`config.mk`:
```
export PLATFORM = ihp-sg13g2
export DESIGN_NAME = tt_host_bridge
export DESIGN_NICKNAME = d
export VERILOG_FILES = /design/src/rtl/tt_bridge_pkg.sv /design/src/rtl/tt_bridge_shreg.sv /design/src/rtl/tt_host_bridge.sv
export SDC_FILE = /design/constraint.sdc
export NUM_CORES = 1
export LEC_CHECK = 0
export BUFFER_PORTS_ARGS = -buffer_cell sg13g2_buf_4
export CAP_MARGIN = 20
export CORE_AREA = 20 20 202 169
export CTS_CLUSTER_SIZE = 8
export DETAILED_ROUTE_END_ITERATION = 6
export DIE_AREA = 0 0 222 189
export REMOVE_ABC_BUFFERS = 1
export SYNTH_ARGS = -nofsm -noshare
export SYNTH_HDL_FRONTEND = slang
export SYNTH_HIERARCHICAL = 1
export SYNTH_SLANG_ARGS = --single-unit
```
`constraint.sdc`:
```
create_clock -name clk -period 1.84 [get_ports clk]
set_input_delay 0.092 -clock clk [delete_from_list [all_inputs] [get_ports clk]]
set_output_delay 0.092 -clock clk [all_outputs]
set_load 0.02 [all_outputs]
```
`src/rtl/tt_bridge_pkg.sv`:
```
// tt_bridge_pkg: shared states, opcodes and command-byte layout for the host bridge
package tt_bridge_pkg;
  typedef enum logic [2:0] {S_CMD, S_ADDR, S_WDATA, S_MREQ, S_RWAIT, S_RSP} state_t;
  localparam logic [1:0] OP_NOP = 2'b00;
  localparam logic [1:0] OP_READ = 2'b01;
  localparam logic [1:0] OP_WRITE = 2'b10;
  localparam logic [1:0] OP_CTRL = 2'b11;
  localparam int CMD_OP_HI = 7;
  localparam int CMD_OP_LO = 6;
  localparam int CMD_LEN_HI = 3;
  localparam int CMD_LEN_LO = 0;
  localparam int CMD_FLAG = 0;
  function automatic logic [1:0] cmd_op(input logic [7:0] cmd);
    return cmd[CMD_OP_HI:CMD_OP_LO];
  endfunction
  function automatic logic [3:0] cmd_len(input logic [7:0] cmd);
    return cmd[CMD_LEN_HI:CMD_LEN_LO];
  endfunction
endpackage

```
`src/rtl/tt_bridge_shreg.sv`:
```
// tt_bridge_shreg: byte-wide shift register with parallel load
module tt_bridge_shreg #(
  parameter int BYTES = 4,
  parameter bit MSB_IN = 1'b0
) (
  input  logic               clk,
  input  logic               rst,
  input  logic               load,
  input  logic               shift,
  input  logic [8*BYTES-1:0] load_data,
  input  logic [7:0]         in_byte,
  output logic [8*BYTES-1:0] data_q
);
  localparam int W = 8 * BYTES;
  logic [W-1:0] data_d;
  // load wins over shift; MSB_IN shifts right with the new byte entering at the top
  always_comb begin
    data_d = load ? load_data
           : shift ? (MSB_IN ? W'({in_byte, data_q} >> 8) : W'({data_q, in_byte}))
           : data_q;
  end
  // register the word
  always_ff @(posedge clk or posedge rst) begin
    if (rst) data_q <= '0;
    else data_q <= data_d;
  end
endmodule

```
`src/rtl/tt_host_bridge.sv`:
```
// tt_host_bridge: byte-serial host to memory-bus bridge with CPU halt control
module tt_host_bridge
  import tt_bridge_pkg::*;
#(
  parameter int ADDR_W = 16,
  parameter int DATA_W = 32,
  parameter int MEM_TIMEOUT = 255,
  parameter bit HALT_AT_RESET = 1'b1
) (
  input  logic              clk,
  input  logic              rst,
  input  logic [7:0]        host_data,
  input  logic              host_valid,
  output logic              host_ready,
  output logic [7:0]        rsp_data,
  output logic              rsp_valid,
  input  logic              rsp_ready,
  output logic              mem_req,
  output logic              mem_we,
  output logic [ADDR_W-1:0] mem_addr,
  output logic [DATA_W-1:0] mem_wdata,
  input  logic              mem_gnt,
  input  logic              mem_rvalid,
  input  logic [DATA_W-1:0] mem_rdata,
  output logic              cpu_halt,
  output logic              busy,
  output logic              err
);
  localparam int AB = ADDR_W / 8;
  localparam int DB = DATA_W / 8;
  localparam int MB = AB > DB ? AB : DB;
  localparam int CW = $clog2(MB + 1);
  localparam int TW = $clog2(MEM_TIMEOUT + 2);
  state_t state_q, state_d;
  logic [3:0] words_q, words_d;
  logic [CW-1:0] cnt_q, cnt_d;
  logic [TW-1:0] tmo_q, tmo_d;
  logic we_q, we_d, halt_q, halt_d, err_q, err_d;
  logic a_ld, a_sh, w_sh, r_ld, r_sh, word_done, tmo_hit;
  logic [DATA_W-1:0] rdata_q;
  logic unused_r;
  tt_bridge_shreg #(.BYTES(AB), .MSB_IN(1'b0)) u_addr (
    .clk(clk), .rst(rst), .load(a_ld), .shift(a_sh),
    .load_data(mem_addr + ADDR_W'(DB)), .in_byte(host_data), .data_q(mem_addr)
  );
  tt_bridge_shreg #(.BYTES(DB), .MSB_IN(1'b1)) u_wdata (
    .clk(clk), .rst(rst), .load(1'b0), .shift(w_sh),
    .load_data('0), .in_byte(host_data), .data_q(mem_wdata)
  );
  tt_bridge_shreg #(.BYTES(DB), .MSB_IN(1'b1)) u_rdata (
    .clk(clk), .rst(rst), .load(r_ld), .shift(r_sh),
    .load_data(mem_rdata), .in_byte(8'h00), .data_q(rdata_q)
  );
  assign unused_r = ^rdata_q;
  assign host_ready = state_q == S_CMD || state_q == S_ADDR || state_q == S_WDATA;
  assign busy = state_q != S_CMD;
  assign mem_req = state_q == S_MREQ;
  assign rsp_valid = state_q == S_RSP;
  assign rsp_data = rdata_q[7:0];
  assign mem_we = we_q;
  assign cpu_halt = halt_q;
  assign err = err_q;
  // next-state and datapath strobes; word completion is handled once at the end
  always_comb begin
    state_d = state_q;
    words_d = words_q;
    cnt_d = cnt_q;
    tmo_d = tmo_q + TW'(1);
    we_d = we_q;
    halt_d = halt_q;
    err_d = err_q;
    a_ld = 1'b0;
    a_sh = 1'b0;
    w_sh = 1'b0;
    r_ld = 1'b0;
    r_sh = 1'b0;
    word_done = 1'b0;
    tmo_hit = MEM_TIMEOUT != 0 && tmo_q == TW'(MEM_TIMEOUT - 1);
    case (state_q)
      S_CMD: if (host_valid)
        case (cmd_op(host_data))
          OP_NOP: err_d = host_data[CMD_FLAG] ? 1'b0 : err_q;
          OP_CTRL: halt_d = host_data[CMD_FLAG];
          OP_READ, OP_WRITE: begin
            we_d = cmd_op(host_data) == OP_WRITE;
            words_d = cmd_len(host_data);
            cnt_d = '0;
            state_d = S_ADDR;
          end
        endcase
      S_ADDR: if (host_valid) begin
        a_sh = 1'b1;
        cnt_d = cnt_q == CW'(AB - 1) ? '0 : cnt_q + CW'(1);
        tmo_d = '0;
        state_d = cnt_q != CW'(AB - 1) ? S_ADDR : we_q ? S_WDATA : S_MREQ;
      end
      S_WDATA: if (host_valid) begin
        w_sh = 1'b1;
        cnt_d = cnt_q == CW'(DB - 1) ? '0 : cnt_q + CW'(1);
        tmo_d = '0;
        state_d = cnt_q == CW'(DB - 1) ? S_MREQ : S_WDATA;
      end
      S_MREQ: if (mem_gnt) begin
        word_done = we_q;
        r_ld = !we_q && mem_rvalid;
        cnt_d = '0;
        tmo_d = '0;
        state_d = we_q ? state_q : mem_rvalid ? S_RSP : S_RWAIT;
      end else if (tmo_hit) begin
        err_d = 1'b1;
        state_d = S_CMD;
      end
      S_RWAIT: if (mem_rvalid) begin
        r_ld = 1'b1;
        cnt_d = '0;
        state_d = S_RSP;
      end else if (tmo_hit) begin
        err_d = 1'b1;
        state_d = S_CMD;
      end
      S_RSP: if (rsp_ready) begin
        r_sh = 1'b1;
        cnt_d = cnt_q + CW'(1);
        word_done = cnt_q == CW'(DB - 1);
      end
      default: state_d = S_CMD;
    endcase
    if (word_done) begin
      a_ld = 1'b1;
      cnt_d = '0;
      tmo_d = '0;
      words_d = words_q - 4'd1;
      state_d = words_q == 4'd0 ? S_CMD : we_q ? S_WDATA : S_MREQ;
    end
  end
  // control state register
  always_ff @(posedge clk or posedge rst) begin
    if (rst) begin
      state_q <= S_CMD;
      words_q <= '0;
      cnt_q <= '0;
      tmo_q <= '0;
      we_q <= 1'b0;
      halt_q <= HALT_AT_RESET;
      err_q <= 1'b0;
    end else begin
      state_q <= state_d;
      words_q <= words_d;
      cnt_q <= cnt_d;
      tmo_q <= tmo_d;
      we_q <= we_d;
      halt_q <= halt_d;
      err_q <= err_d;
    end
  end
endmodule
```
== Word-level counts from Yosys, hierarchy flattened ==
Index checks and enable logic that the tools add are counted.
Storage, ports and cells
  input bits: 46
  register bits: 102
  word-level logic and storage cells: 120
  output and inout port bits: 63
Cells by class
  $add $sub $neg: 4
  equality and inequality tests: 26
  muxes and demuxes: 57
  reductions and logical operators: 23
Operators by type and width (count)
  32-bit two-way mux: 2
  3-bit two-way mux: 20
  3-bit case mux with 6 select lines: 2
  16-bit two-way mux: 2
  9-bit two-way mux: 3
  1-bit two-way mux: 19
  9-bit case mux with 2 select lines: 1
  16-bit by 3-bit adder with 16-bit output (second input constant): 1
  4-bit two-way mux: 4
  3-bit inequality test (second input constant): 4
  6-bit AND reduction: 2
  2-bit nonzero test: 5
  9-bit by 1-bit adder with 9-bit output (second input constant): 1
  3-bit by 2-bit equality test with 1-bit output (second input constant): 3
  9-bit by 8-bit equality test with 1-bit output (second input constant): 1
  3-bit by 1-bit inequality test with 1-bit output (second input constant): 3
  3-bit AND reduction: 3
  2-bit inequality test (second input constant): 4
  8-bit AND reduction: 1
  7-bit nonzero test: 1
  3-bit by 1-bit equality test with 1-bit output (second input constant): 2
  3-bit equality test (second input constant): 2
  3-bit nonzero test: 2
  2-bit equality test (second input constant): 2
  16 further kinds: 20

== Logic depth before layout (Yosys ltp) ==
Gate-level depths: netlist of the first run.
  depth in word-level cells: 6
  mapped depth: 9
  mapped depth without buffers: 6

== Hierarchy ==
The synthesis of the first run kept the hierarchy.
By module, submodules not included
  tt_bridge_shreg at u_rdata ...: cells each 105, sequential area each 1567.6 um^2, instances 2, area each 2972.0 um^2
  tt_host_bridge: cells each 213, sequential area each 1077.8 um^2, instances 1, area each 2973.7 um^2
  tt_bridge_shreg at u_addr: cells each 53, sequential area each 783.8 um^2, instances 1, area each 1500.5 um^2

== Worst setup path before layout of the first run ==
OpenSTA, ideal clock, no wires.
  kind: register -> register
  from: register state_q[1]
  to: register u_addr.data_q[10]
  cell stages (with the launch flop): 9
  data arrival time: 1.161 ns
  path slack: 0.557 ns
  buffers on the path: 4
  period minus slack after synthesis: 1.283 ns
  required time: 1.718 ns
  setup time: 0.122 ns
  path through: dfrbpq_1 -> buf_8 -> nand3b_1 -> or3_1 -> buf_4 -> nand2_2 -> buf_4 -> buf_4 -> mux2_1
On the way
  word-level cells in the longest chain between the ends: 4
  elaborated cells between the ends (all ways): 8
  those cells by class: eq/ne (3); mux (4); reduce/logical (1)
Ends and longest elaborated chain
  from (decl): RTL line tt_host_bridge.sv:34  | state_t state_q, state_d;
  from (signal assigned): RTL line tt_host_bridge.sv:147  | state_q <= state_d;
  3-bit equality test or 3-bit by 2-bit equality test with 1-bit output (tied branches): RTL line tt_host_bridge.sv:79  | case (state_q)
  1-bit case mux with 2 select lines *: RTL line tt_host_bridge.sv:79
  1-bit two-way mux *: RTL line tt_host_bridge.sv:128  | if (word_done) begin
  net a_ld: RTL line tt_host_bridge.sv:39  | logic a_ld, a_sh, w_sh, r_ld, r_sh, word_done, tmo_hit;
  16-bit two-way mux or 2-bit nonzero test (tied branches)
  to (signal assigned): RTL line tt_bridge_shreg.sv:25  | else data_q <= data_d;
  to (decl): RTL line tt_bridge_shreg.sv:12  | output logic [8*BYTES-1:0] data_q
Mark *: on every way through the listed nets, which the timed path passes. The rest lies on a longest branch.
A chain may end at the register's enable or synchronous reset.

== Final worst setup path of the first run ==
  from: register state_q[1]
  to: register cnt_q[2]
On the way
  word-level cells in the longest chain between the ends: 4
  elaborated cells between the ends (all ways): 18
  those cells by class: eq/ne (12); mux (3); reduce/logical (3)
Ends and longest elaborated chain
  3-bit equality test or 3-bit by 2-bit equality test with 1-bit output (tied branches): RTL line tt_host_bridge.sv:79
  1-bit case mux with 2 select lines: RTL line tt_host_bridge.sv:79
  7-bit nonzero test (no source line) (tied with other cells)
  8-bit AND reduction (no source line)
  to (signal assigned): RTL line tt_host_bridge.sv:149  | cnt_q <= cnt_d;
  to (decl): RTL line tt_host_bridge.sv:36  | logic [CW-1:0] cnt_q, cnt_d;
Several ways; a longest one is shown, not always the timed one.

==> summary.md, run 1 <==
| Metric | Value |
|---|---|
| Internal power | `just over 7 mW` |
| Failing checks | `max-fanout violations` |
| Area added between synthesis and finish | `27.9%` |
| Most frequent cells in the layout | `mux2_1 (152), buf_4 (109), dfrbpq_1 (102)` |
| Die area | `42000 um2` |
| Top Ports | `109` |
| Final slew viol count | `0` |
| Sequential share of power | `47.5%` |
| Worst-path clk slew | `0.03 ns` |
| Worst hold endpoint | `words_q[2]` |
| Total grt overflow | `0` |
| Number of nets in the layout | `743` |
| Number of CTS-inserted buffers | `17` |
| Worst r2r dst | `cnt_q[2]` |
| Layout cell share with drive strength beyond 1 | `21.0%` |
| HP Start | `host_data[2]` |
| Root buf cell | `buf_8` |
| Clock Path Buffers | `2` |
| Layout Utilization | `approximately half` |
| Pwr per Cell Area | `725 nW/um2` |
| Pre-CTS setup slack | `0.338 ns` |
| Synth Instances | `476` |
| CP Launch Type | `register` |
| Slew headroom | `82.0%` |
| TAP cells | `0` |
| Buf/Inv on CP | `2` |
| Clk pwr share | `20.5%` |
| HPWL after DPL | `15.1 mm` |
| Max-fanout violation count | `1` |
| RD Place Congestion | `0.487` |
| RSZ-0062 raised after global routing | `no` |
| Final Cycle Share | `83.4%` |
| Worst skew pair latency | `0.30 ns` |
| Clk sink count | `102` |
| Post-route antenna net violation count | `0` |
| Sw Share | `24.9%` |
| Worst Setup Slack, final | `0.306 ns` |
| Antenna violations before repair | `0` |
| Crit path DAT | `~1.7 ns` |
| Power share of the combinational group | `32.0%` |
| Critical Path Fanout Max | `7` |
| Commonest register cell after synthesis | `dfrbpq_1` |
| Lkg Pwr | `909 nW` |
| Vias | `4084` |
| Max-cap violations | `0` |
| Core area | `26100 um2` |
| Worst-path cell chain | `buf_1 > buf_1 > nor3_1 > a221oi_1 > nand3_1 > o21ai_1 > o21ai_1` |
| Rows | `38` |
| Post-CTS Hold Buffers | `35` |
| Largest net degree at the start of global routing | `33` |
| Slowest CP cell | `nand3_1` |
| Mapped Area | `10400 um2` |
| Most common cell after layout, fill and taps aside | `mux2_1` |
| Wire length per cell | `27.7 um` |
| Fmax | `652 MHz` |
| Sw Pwr | `2.41 mW` |
| Worst Skew | `0.0155 ns` |
| Top delay family on crit path | `compound AO/OA/AOI/OAI gates` |
| First-pass GRT wire length | `30.4 mm` |
| Number of buffers added on ports | `108` |
| Min-Delay Path Class | `in -> reg` |
| Postcts setup bufs | `0` |
| WS Path Type | `reg -> reg` |
| Seq/Total Area, Yosys | `48.0%` |
| Worst Reg-to-Reg Cells | `7` |
| Crit. End Element | `register` |
| Ys Warns | `6` |
| Global Route Usage Sum | `6.28%` |
| WHS Path Cells | `3` |
| Actual slew at the worst max-slew pin | `0.451 ns` |
| DR pass1 iterations | `4` |
| Die H | `189 um` |
| Die Wd | `222 um` |
| Starting Density | `40.0%` |
| Status | `finished with violations` |
| Mean Syn Cell Area | `21.9 um2` |
| Final worst path period need | `1.53 ns` |
| Post-CTS Resized | `0` |
| Critical Path RT | `2.01 ns` |
| CTS tree | `built` |
| DRC | `0` |
| H-tree lvl count | `4` |
| # setup viols final | `0` |
| Vias per inst | `5.79` |
| Count of state elements after synthesis | `~100` |
| Reg2reg setup slack | `0.31 ns` |
| Synth unique cells | `35` |
| Hold Fails Final Rpt | `0` |
| Antenna diodes | `0` |
| Vias in the first global route | `4462` |
| Critical R2R Launch | `state_q[1]` |
| Critical path's largest stage delay | `0.27 ns` |
| Total detailed-routing wirelength | `19.5 mm` |
| Starting DRT DRC Count | `171` |
| Worst IR Drop VDD | `0.00830 V` |
==> stage by stage <==
stage	power [mW]	instance area (um2)	cells	hold WS (ns)	TNS, ns
6_report	9.67	13300	705	0.0438	0
5_1_grt	10.1	13300	705	0.0403	0
4_1_cts	9.74	13300	705	0.0256	0
3_5_place_dp	7.68	11900	643	0.288	0
3_3_place_gp	7.59	11900	643	0.276	0
2_1_floorplan	6.54	9990	488	0.173	-17.40
==> cell usage after synthesis, types with 2 or more instances <==
library cell	count	area [um2]
a21oi_1	17	154
a221oi_1	5	72.6
a22oi_1	4	43.4
and2_1	3	27.2
buf_1	3	21.8
buf_16	10	454
buf_2	2	18.1
buf_4	9	131
buf_8	4	94.3
dfrbpq_1	102	5000
inv_1	21	114
mux2_1	152	2760
mux2_2	10	200
nand2_1	12	87.1
nand2b_1	7	63.5
nand3_1	11	99.8
nand3b_1	4	50.8
nand4_1	7	76.2
nor2_1	29	210
nor2b_1	7	63.5
nor3_1	7	63.5
nor4_1	3	32.7
o21ai_1	14	127
or3_1	2	25.4
xnor2_1	16	232
xor2_1	6	87.1
==> power groups by stage <==
stage | Sequential (mW) | Clock (mW) | Combinational, mW
global placement | 4.59 | 0 | 3.00
global route | 4.68 | 2.11 | 3.34
CTS | 4.60 | 2.02 | 3.12
finish | 4.59 | 1.98 | 3.09
floorplan | 4.74 | 0 | 1.80
detailed placement | 4.62 | 0 | 3.06
==> worst max path at each step <==
stage                from            endpoint  slack [ns]  cells after the start
3_5_place_dp   state_q[1]            cnt_q[1]        0.34                      7
5_1_grt        state_q[1]            cnt_q[1]        0.18                      7
3_3_place_gp   state_q[2]   u_rdata/data_q[5]        0.41                      9
2_1_floorplan  state_q[0]  u_rdata/data_q[10]       -0.39                      4
4_1_cts        state_q[1]            cnt_q[1]        0.35                      7
6_report       state_q[1]            cnt_q[2]        0.31                      7
==> flip-flops by register name, indices dropped and copies added (netlist names) <==
name,count
u_rdata/data_q,32
u_wdata/data_q,32
u_addr/data_q,16
tmo_q,9
words_q,4
cnt_q,3
state_q,3
cpu_halt,1
err,1
mem_we,1
==> logic make-up (layout without fill, tap and decap cells) <==
kind of cell	count (synthesis)	count (layout)	synth area share, %
and+or+nand+nor	99	99	8.59
AOI/OAI and AO/OA	41	41	3.93
DFF	102	102	48.0
other	1	41	0.0697
muxes	162	162	28.4
xor gates and xnor gates	22	22	3.07
buffers and inverters	49	238	7.99
==> worst register-to-register path: stages, from the launching register on <==
cell and delay [ns]:
dfrbpq_1 0.24, buf_1 0.18, buf_1 0.17, nor3_1 0.09
a221oi_1 0.25, nand3_1 0.27, o21ai_1 0.15, o21ai_1 0.06
==> per-layer routing <==
layer   part of all wire (%)  wire [um]  track usage [%]
Metal2                    54      10500             15.4
Metal5                     0          0                0
Metal4                   1.8        355            0.135
Metal3                    44       8650             10.1
==> area by class of cell <==
class / instances / area, um2
Clock inverter: 10 / 54.4
Fill cell: 1409 / 12700
Sequential cell: 102 / 5000
Clock buffer: 17 / 749
Timing Repair Buffer: 190 / 2530
Multi-Input combinational cell: 324 / 4580
Inverter: 21 / 114
Tie cell: 41 / 298
(Power assumes the default switching activity.)
==> inputs of run 2 (changes only) <==
clock period = 1.4 ns   (was 1.84 ns; I/O delays follow)
==> run 2 against run 1 <==
The flow still finishes with violations (max-fanout violations). Largest power group unchanged. Largest cell class unchanged. Register-to-register slack lost 0.24 ns. First-iteration DRC count decreased by 9.9%. Via count rose by 2.2%. Maximum frequency up 15%.
==> summary.md, run 2 (synthesis gave the netlist of run 1 again) <==
| Metric | Value |
|---|---|
| Die area | `42000 um2 (unchanged)` |
| Sw Share | `24.9% (-0.029 points)` |
| Metal2 WL | `10.7 mm (+1.1%)` |
| Final cell count without fillers | `730 (+3.5%)` |
| WS Path Type | `reg -> reg` |
| Critical Path Fanout Max | `8 (+1)` |
| Final slew viol count | `0 (unchanged)` |
| # setup viols final | `0 (unchanged)` |
| Worst Skew | `0.0146 ns (-0.000901 ns)` |
| Vias per inst | `5.72 (-1.3%)` |
| Sequential share of power | `46.6% (-0.9 points)` |
| Critical path's largest stage delay | `0.21 ns (-0.06 ns)` |
| Power share of the combinational group | `33.1% (+1.1 points)` |
| Most frequent cells in the layout | `mux2_1 (152), buf_4 (113), dfrbpq_1 (102)` |
| CTS tree | `built` |
| Failing checks | `max-fanout violations` |
| Top routing layer used | `Metal5` |
| RD Place Congestion | `0.491 (+0.86%)` |
| Die H | `189 um (unchanged)` |
| Max-cap violations | `0 (unchanged)` |
| Hold Fails Final Rpt | `0 (unchanged)` |
| Status | `finished with violations` |
| Power, Total | `12.9 mW (+33%)` |
| Metal3 wire len | `8.92 mm (+3.1%)` |
| Post-route cell area | `13600 um2 (+2.2%)` |
| First-pass GRT wire length | `31.1 mm (+2.2%)` |
| Layout cell share with drive strength beyond 1 | `22.3% (+1.3 points)` |
| Crit. End Element | `register` |
| Root buf cell | `buf_8` |
| Starting Density | `40.0% (unchanged)` |
| Internal power | `9.66 mW (+33%)` |
| CP Launch Type | `register` |
| Number of buffers added on ports | `108 (unchanged)` |
| Core area | `26100 um2 (unchanged)` |
| Die Wd | `222 um (unchanged)` |
| Rows | `38 (unchanged)` |
| DR pass1 iterations | `4 (unchanged)` |
| Largest net degree at the start of global routing | `33 (unchanged)` |
| Final worst path period need | `1.34 ns (-0.197 ns)` |
| Antenna violations before repair | `0 (unchanged)` |
| Total grt overflow | `0 (unchanged)` |
| Global Route Usage Sum | `6.46% (+0.18 points)` |
| Vias | `4175 (+2.2%)` |
| TAP cells | `0 (unchanged)` |
| Buf/Inv on CP | `4 (+2)` |
| Slowest CP cell | `dfrbpq_1` |
| Clock Path Buffers | `2 (unchanged)` |
| Total detailed-routing wirelength | `19.8 mm (+1.5%)` |
| Worst IR Drop VDD | `0.0126 V (+52%)` |
| Vias in the first global route | `4657 (+4.4%)` |
| Sw Pwr | `3.20 mW (+33%)` |
| Worst-path cell chain | `buf_2 > nand2b_1 > nor2_1 > buf_8 > buf_2 > buf_4 > mux2_1 > mux2_1` |
| Crit path DAT | `1.52 ns (-0.19 ns)` |
| Post-route antenna net violation count | `0 (unchanged)` |
| Worst Setup Slack, final | `0.0625 ns (-0.243 ns)` |
| Critical Path RT | `1.59 ns (-0.42 ns)` |
| RSZ-0062 raised after global routing | `no` |
| Largest regs | `u_rdata/data_q x32, u_wdata/data_q x32, u_addr/data_q x16` |
| Min-Delay Path Class | `in -> reg` |
| Slew headroom | `89.6% (+7.6 points)` |
| Wire length on Metal4 | `259 um (-27%)` |
| Pwr per Cell Area | `945 nW/um2 (+30%)` |
| H-tree lvl count | `4 (unchanged)` |
| Pre-CTS setup slack | `-0.0963 ns (-0.434 ns)` |
| Top Ports | `109 (unchanged)` |
| Most common cell after layout, fill and taps aside | `mux2_1` |
| Number of CTS-inserted buffers | `17 (unchanged)` |
| Clk sink count | `102 (unchanged)` |
| HPWL after DPL | `15.4 mm (+1.8%)` |
| DRC | `0 (unchanged)` |
| Fmax | `748 MHz (+15%)` |
| Setup TNS | `0 ns (unchanged)` |
| Antenna diodes | `0 (unchanged)` |
| Top delay family on crit path | `buffers and inverters` |
| Number of nets in the layout | `768 (+3.4%)` |
| Wire length per cell | `27.2 um (-2.0%)` |
| Post-placement cell count | `664 (+3.3%)` |
| Actual slew at the worst max-slew pin | `0.262 ns (-0.189 ns)` |
| Clk pwr share | `20.3% (-0.2 points)` |
| Lkg Pwr | `892 nW (-1.9%)` |
| Area added between synthesis and finish | `30.7%` |
| Final hold slack | `0.0195 ns (-0.0243 ns)` |
| Post-DP Area | `12200 um2 (+1.8%)` |
| Layout Utilization | `52.2% (+1.1 points)` |
| Final Cycle Share | `95.5% (+12 points)` |
| Worst skew pair latency | `0.31 ns (about the same)` |
| Worst-path clk slew | `0.03 ns (about the same)` |
| Starting DRT DRC Count | `154 (-9.9%)` |
| Max-fanout violation count | `1 (unchanged)` |
-- run 2: per-layer routing --
metal / track usage [%] / up-vias
Metal3: 10.6 / 50
Metal1: - / 2229
Metal4: 0 / 2
Metal2: 15.7 / 1894
Metal5: 0 / -
-- run 2: worst paths after layout --
check | from | to | slack, ns | cells after the start
max in group asynchronous | rst | u_rdata/data_q[3] | 0.90 | 4
min in group asynchronous | rst | u_addr/data_q[9] | 0.07 | 2
worst max register to register | state_q[0] | u_wdata/data_q[3] | 0.06 | 8
worst max-delay path | state_q[0] | u_wdata/data_q[3] | 0.06 | 8
worst min-delay path | mem_gnt | state_q[2] | 0.02 | 3
worst min register to register | err | err | 0.31 | 2
-- run 2: power by group through the flow --
stage               clock network, mW  logic [mW]  registers, mW
global placement                    0        4.09           5.99
global route                     2.78        4.62           6.10
floorplan                           0        2.36           6.23
CTS                              2.67        4.26           6.00
detailed placement                  0        4.15           6.03
finish                           2.61        4.26           5.99
-- run 2: cell type report --
cell class / count / area, um2
Clock buffer: 17 / 749
Clock inverter: 10 / 54.4
Fill cell: 1411 / 12400
Inverter: 21 / 114
Multi-Input combinational cell: 324 / 4590
Sequential cell: 102 / 5000
Tie cell: 41 / 298
Timing Repair Buffer: 215 / 2820
-- run 2: worst min-delay path, delay by kind of cell --
family | cells | cell delay (ns)
buffers and inverters | 1 | 0.08
AOI/OAI and AO/OA | 1 | 0.07
and+or+nand+nor | 1 | 0.06
-- run 2: what timing repair did --
action	in CTS	in global routing
gates resized for setup	1	3
pin swaps	0	1
setup endpoints to repair	8	11
cloned	0	0
hold buffers	38	0
setup buffers	0	1
endpoints found under the hold margin	39	0
==> inputs of run 3 (changes only) <==
ABC_AREA = 1   (was unset)
CORE_AREA = 20 20 197 165   (was 20 20 202 169)
DIE_AREA = 0 0 217 185   (was 0 0 222 189)
==> run 3 against run 2 <==
The run ends with max-fanout violations, negative setup slack unresolved. Register-to-register slack got worse by 0.07 ns. Maximum frequency shrank 4.8%. Synthesized cell count rose by 42%. Sequential power decreased by 5.0%. Sequential share of layout area increased by 0.47 points. Clock-buffer cell count is the same. Clock skew shrank 0.0062 ns. Utilization rose by 2.3 points. Critical endpoint is now u_addr/data_q[14]. Largest power group unchanged.
==> summary.md, run 3 <==
| Metric | Value |
|---|---|
| TAP cells | `0 (unchanged)` |
| Most frequent cells in the layout | `nand2_1 (197), nand3_1 (166), buf_4 (111)` |
| Final hold slack | `0.0736 ns (+0.0541 ns)` |
| Sw Share | `26.5% (+1.6 points)` |
| Final worst path period need | `1.40 ns (+0.0674 ns)` |
| Core area | `24700 um2 (-5.2%)` |
| Die area | `40100 um2 (-4.3%)` |
| Total grt overflow | `0 (unchanged)` |
| Power share of the combinational group | `27.1% (-6.0 points)` |
| Buf/Inv on CP | `0 (-4)` |
| Die H | `185 um (-2.1%)` |
| Commonest register cell after synthesis | `dfrbpq_1` |
| Clock Path Buffers | `2 (unchanged)` |
| Top Ports | `109 (unchanged)` |
| CTS tree | `built` |
| Root buf cell | `buf_8` |
| H-tree lvl count | `4 (unchanged)` |
| Setup TNS | `-0.00490 ns (-0.00490 ns)` |
| Number of nets in the layout | `976 (+27%)` |
| Worst-path cell chain | `nand2_2 > nor3_2 > nand3_1 > nor3_2 > nand3_1 > nor3_2 > xor2_1 > nand2_1 > nand3_1` |
| Largest net degree at the start of global routing | `35 (+6.1%)` |
| Antenna violations before repair | `0 (unchanged)` |
| Worst skew pair latency | `0.30 ns (about the same)` |
| Synth unique cells | `28 (-20%)` |
| Total detailed-routing wirelength | `21.6 mm (+8.8%)` |
| Synth Instances | `676 (+42%)` |
| Critical R2R Launch | `u_addr/data_q[2]` |
| Wire length per cell | `23.0 um (-15%)` |
| Final Cycle Share | `100% (+4.8 points)` |
| Clk sink count | `102 (unchanged)` |
| Mapped Area | `9850 um2 (-5.5%)` |
| Top delay family on crit path | `simple AND/OR/NAND/NOR gates` |
| Max-fanout violation count | `1 (unchanged)` |
| Commonest cells in the synthesized netlist | `nand2_1 (201), nand3_1 (166), dfrbpq_1 (102)` |
| Rows | `37 (-2.6%)` |
| Synth top area cells | `dfrbpq_1 (51%), nand3_1 (15%), nand2_1 (15%), inv_1 (2.5%), nor2_1 (2.4%)` |
| Hold Fails Final Rpt | `0 (unchanged)` |
| Vias in the first global route | `5371 (+15%)` |
| DR pass1 iterations | `4 (unchanged)` |
| WS Path Type | `reg -> reg` |
| Yosys top cell area share | `50.7% (+2.8 points)` |
| Worst Skew | `0.00846 ns (-0.00616 ns)` |
| Area added between synthesis and finish | `36.7%` |
| Vias per inst | `5.56 (-2.8%)` |
| Actual slew at the worst max-slew pin | `0.251 ns (-0.0102 ns)` |
| First-pass GRT wire length | `34.5 mm (+11%)` |
| Worst-path clk slew | `0.03 ns (about the same)` |
| Internal power | `8.38 mW (-13%)` |
| Number of CTS-inserted buffers | `17 (unchanged)` |
| Most common cell after layout, fill and taps aside | `nand2_1` |
| FF+latch area | `5010 um2 (+0.18%)` |
| Crit. End Element | `register` |
| Seq/Total Area, Yosys | `50.7% (+2.8 points)` |
| Count of state elements after synthesis | `102 (unchanged)` |
| Fill cells | `1385 (-1.8%)` |
| Pre-CTS setup slack | `-0.0471 ns (+0.0492 ns)` |
| Worst Reg-to-Reg Cells | `9 (+1)` |
| Area occupied by multi-input gates | `4150 um2 (-9.5%)` |
| Lkg Pwr | `797 nW (-11%)` |
| Final slew viol count | `0 (unchanged)` |
| Fmax | `712 MHz (-4.8%)` |
| Failing checks | `max-fanout violations, negative setup slack` |
| # setup viols final | `1 (+1)` |
| Critical path's largest stage delay | `0.19 ns (-0.02 ns)` |
| Critical Path RT | `1.57 ns (-0.02 ns)` |
| Slowest CP cell | `dfrbpq_2` |
| Power, Total | `11.4 mW (-11%)` |
| Reg2reg setup slack | `-0.005 ns (-0.07 ns)` |
| DRC | `0 (unchanged)` |
| Vias | `5215 (+25%)` |
| Number of buffers added on ports | `108 (unchanged)` |
| Worst Setup Slack, final | `-0.00490 ns (-0.0674 ns)` |
| Die Wd | `217 um (-2.3%)` |
| CP Launch Type | `register` |
| Clk pwr share | `22.9% (+2.6 points)` |
| Mean Syn Cell Area | `14.6 um2 (-33%)` |
| Sequential share of power | `50.0% (+3.4 points)` |
| Post-route antenna net violation count | `0 (unchanged)` |
| Worst r2r dst | `u_addr/data_q[14]` |
| Layout cell share with drive strength beyond 1 | `18.8% (-3.6 points)` |
| Crit path DAT | `1.58 ns (+0.06 ns)` |
| Max-cap violations | `0 (unchanged)` |
| Most frequent cell after synthesis | `nand2_1` |
| Critical Path Fanout Max | `3 (-5)` |
| Starting DRT DRC Count | `251 (+63%)` |
| HPWL after DPL | `16.4 mm (+6.8%)` |
| Pwr per Cell Area | `846 nW/um2 (-10%)` |
| Leading area contributor after synthesis | `dfrbpq_1` |
| Largest regs | `u_rdata/data_q x32, u_wdata/data_q x32, u_addr/data_q x16` |
| Starting Density | `39.9% (-0.10 points)` |
| Min-Delay Path Class | `in -> async` |
| RSZ-0062 raised after global routing | `yes` |
| Antenna diodes | `0 (unchanged)` |
| Worst IR Drop VDD | `0.0120 V (-5.0%)` |
| Status | `finished with violations` |
| Slew headroom | `90.0% (+0.41 points)` |
| Ys Warns | `6 (unchanged)` |
| RD Place Congestion | `0.546 (+11%)` |
| Global Route Usage Sum | `7.24% (+0.79 points)` |
| Sw Pwr | `3.02 mW (-5.7%)` |
[run 3: cell families after synthesis]
| kind of cell | synth area share [%] |
|---|---|
| flops | 50.7 |
| simple gates | 37.1 |
| xor+xnor | 1.18 |
| compound gates | 3.48 |
| other cells | 0.0737 |
| buf+inv | 7.40 |
[run 3: layout make-up]
cell class	count	share of cell area (%)
Clock inverter	10	0.404
Sequential cell	102	37.2
Tie cell	41	2.21
Clock buffer	17	5.56
Timing Repair Buffer	231	21.8
Multi-Input combinational cell	489	30.8
Inverter	48	2.01
[run 3: worst reg2reg max path: cells and delay by family (launching register included)]
family | cells | stage delay, ns
AND/OR/NAND/NOR | 8 | 0.96
XOR/XNOR | 1 | 0.15
flip-flops | 1 | 0.19
[run 3: worst max path at each step]
stage / end / cells past startpoint / startpoint
floorplan: u_rdata/data_q[0] / 9 / state_q[0]
global placement: u_addr/data_q[15] / 11 / u_addr/data_q[5]
detailed placement: u_rdata/data_q[5] / 10 / state_q[1]
CTS: u_addr/data_q[15] / 11 / u_addr/data_q[5]
global route: u_addr/data_q[14] / 9 / u_addr/data_q[2]
finish: u_addr/data_q[14] / 9 / u_addr/data_q[2]
[run 3: metrics by stage]
stage	std cells	instance area, um2	util, %
2_1_floorplan	680	9680	-
3_3_place_gp	859	11800	47.9
3_5_place_dp	861	11900	48.0
4_1_cts	928	13300	53.9
5_1_grt	938	13500	54.5
6_report	938	13500	54.5
[run 3: repair_timing]
item	in CTS	in global routing
setup buffers	0	11
hold endpoints to repair	45	0
setup endpoints to repair	13	67
hold buffers	40	0
pin swaps	0	24
gates resized for setup	3	28
[run 3: per-layer routing]
metal | up-vias | global-route usage [%] | wire [um] | share of wire (%)
Metal2 | 2357 | 18.0 | 11500 | 53
Metal1 | 2770 | - | - | -
Metal3 | 88 | 11.7 | 9720 | 45
Metal4 | 0 | 0 | 387 | 1.8
Metal5 | - | 0 | 0 | 0
[run 3: power groups by stage]
stage / Combinational (mW) / Sequential, mW / Clock, mW
global placement: 2.87 / 5.69 / 0
floorplan: 1.42 / 5.84 / 0
finish: 3.09 / 5.69 / 2.61
global route: 3.44 / 5.77 / 2.75
detailed placement: 2.94 / 5.72 / 0
CTS: 3.03 / 5.68 / 2.66
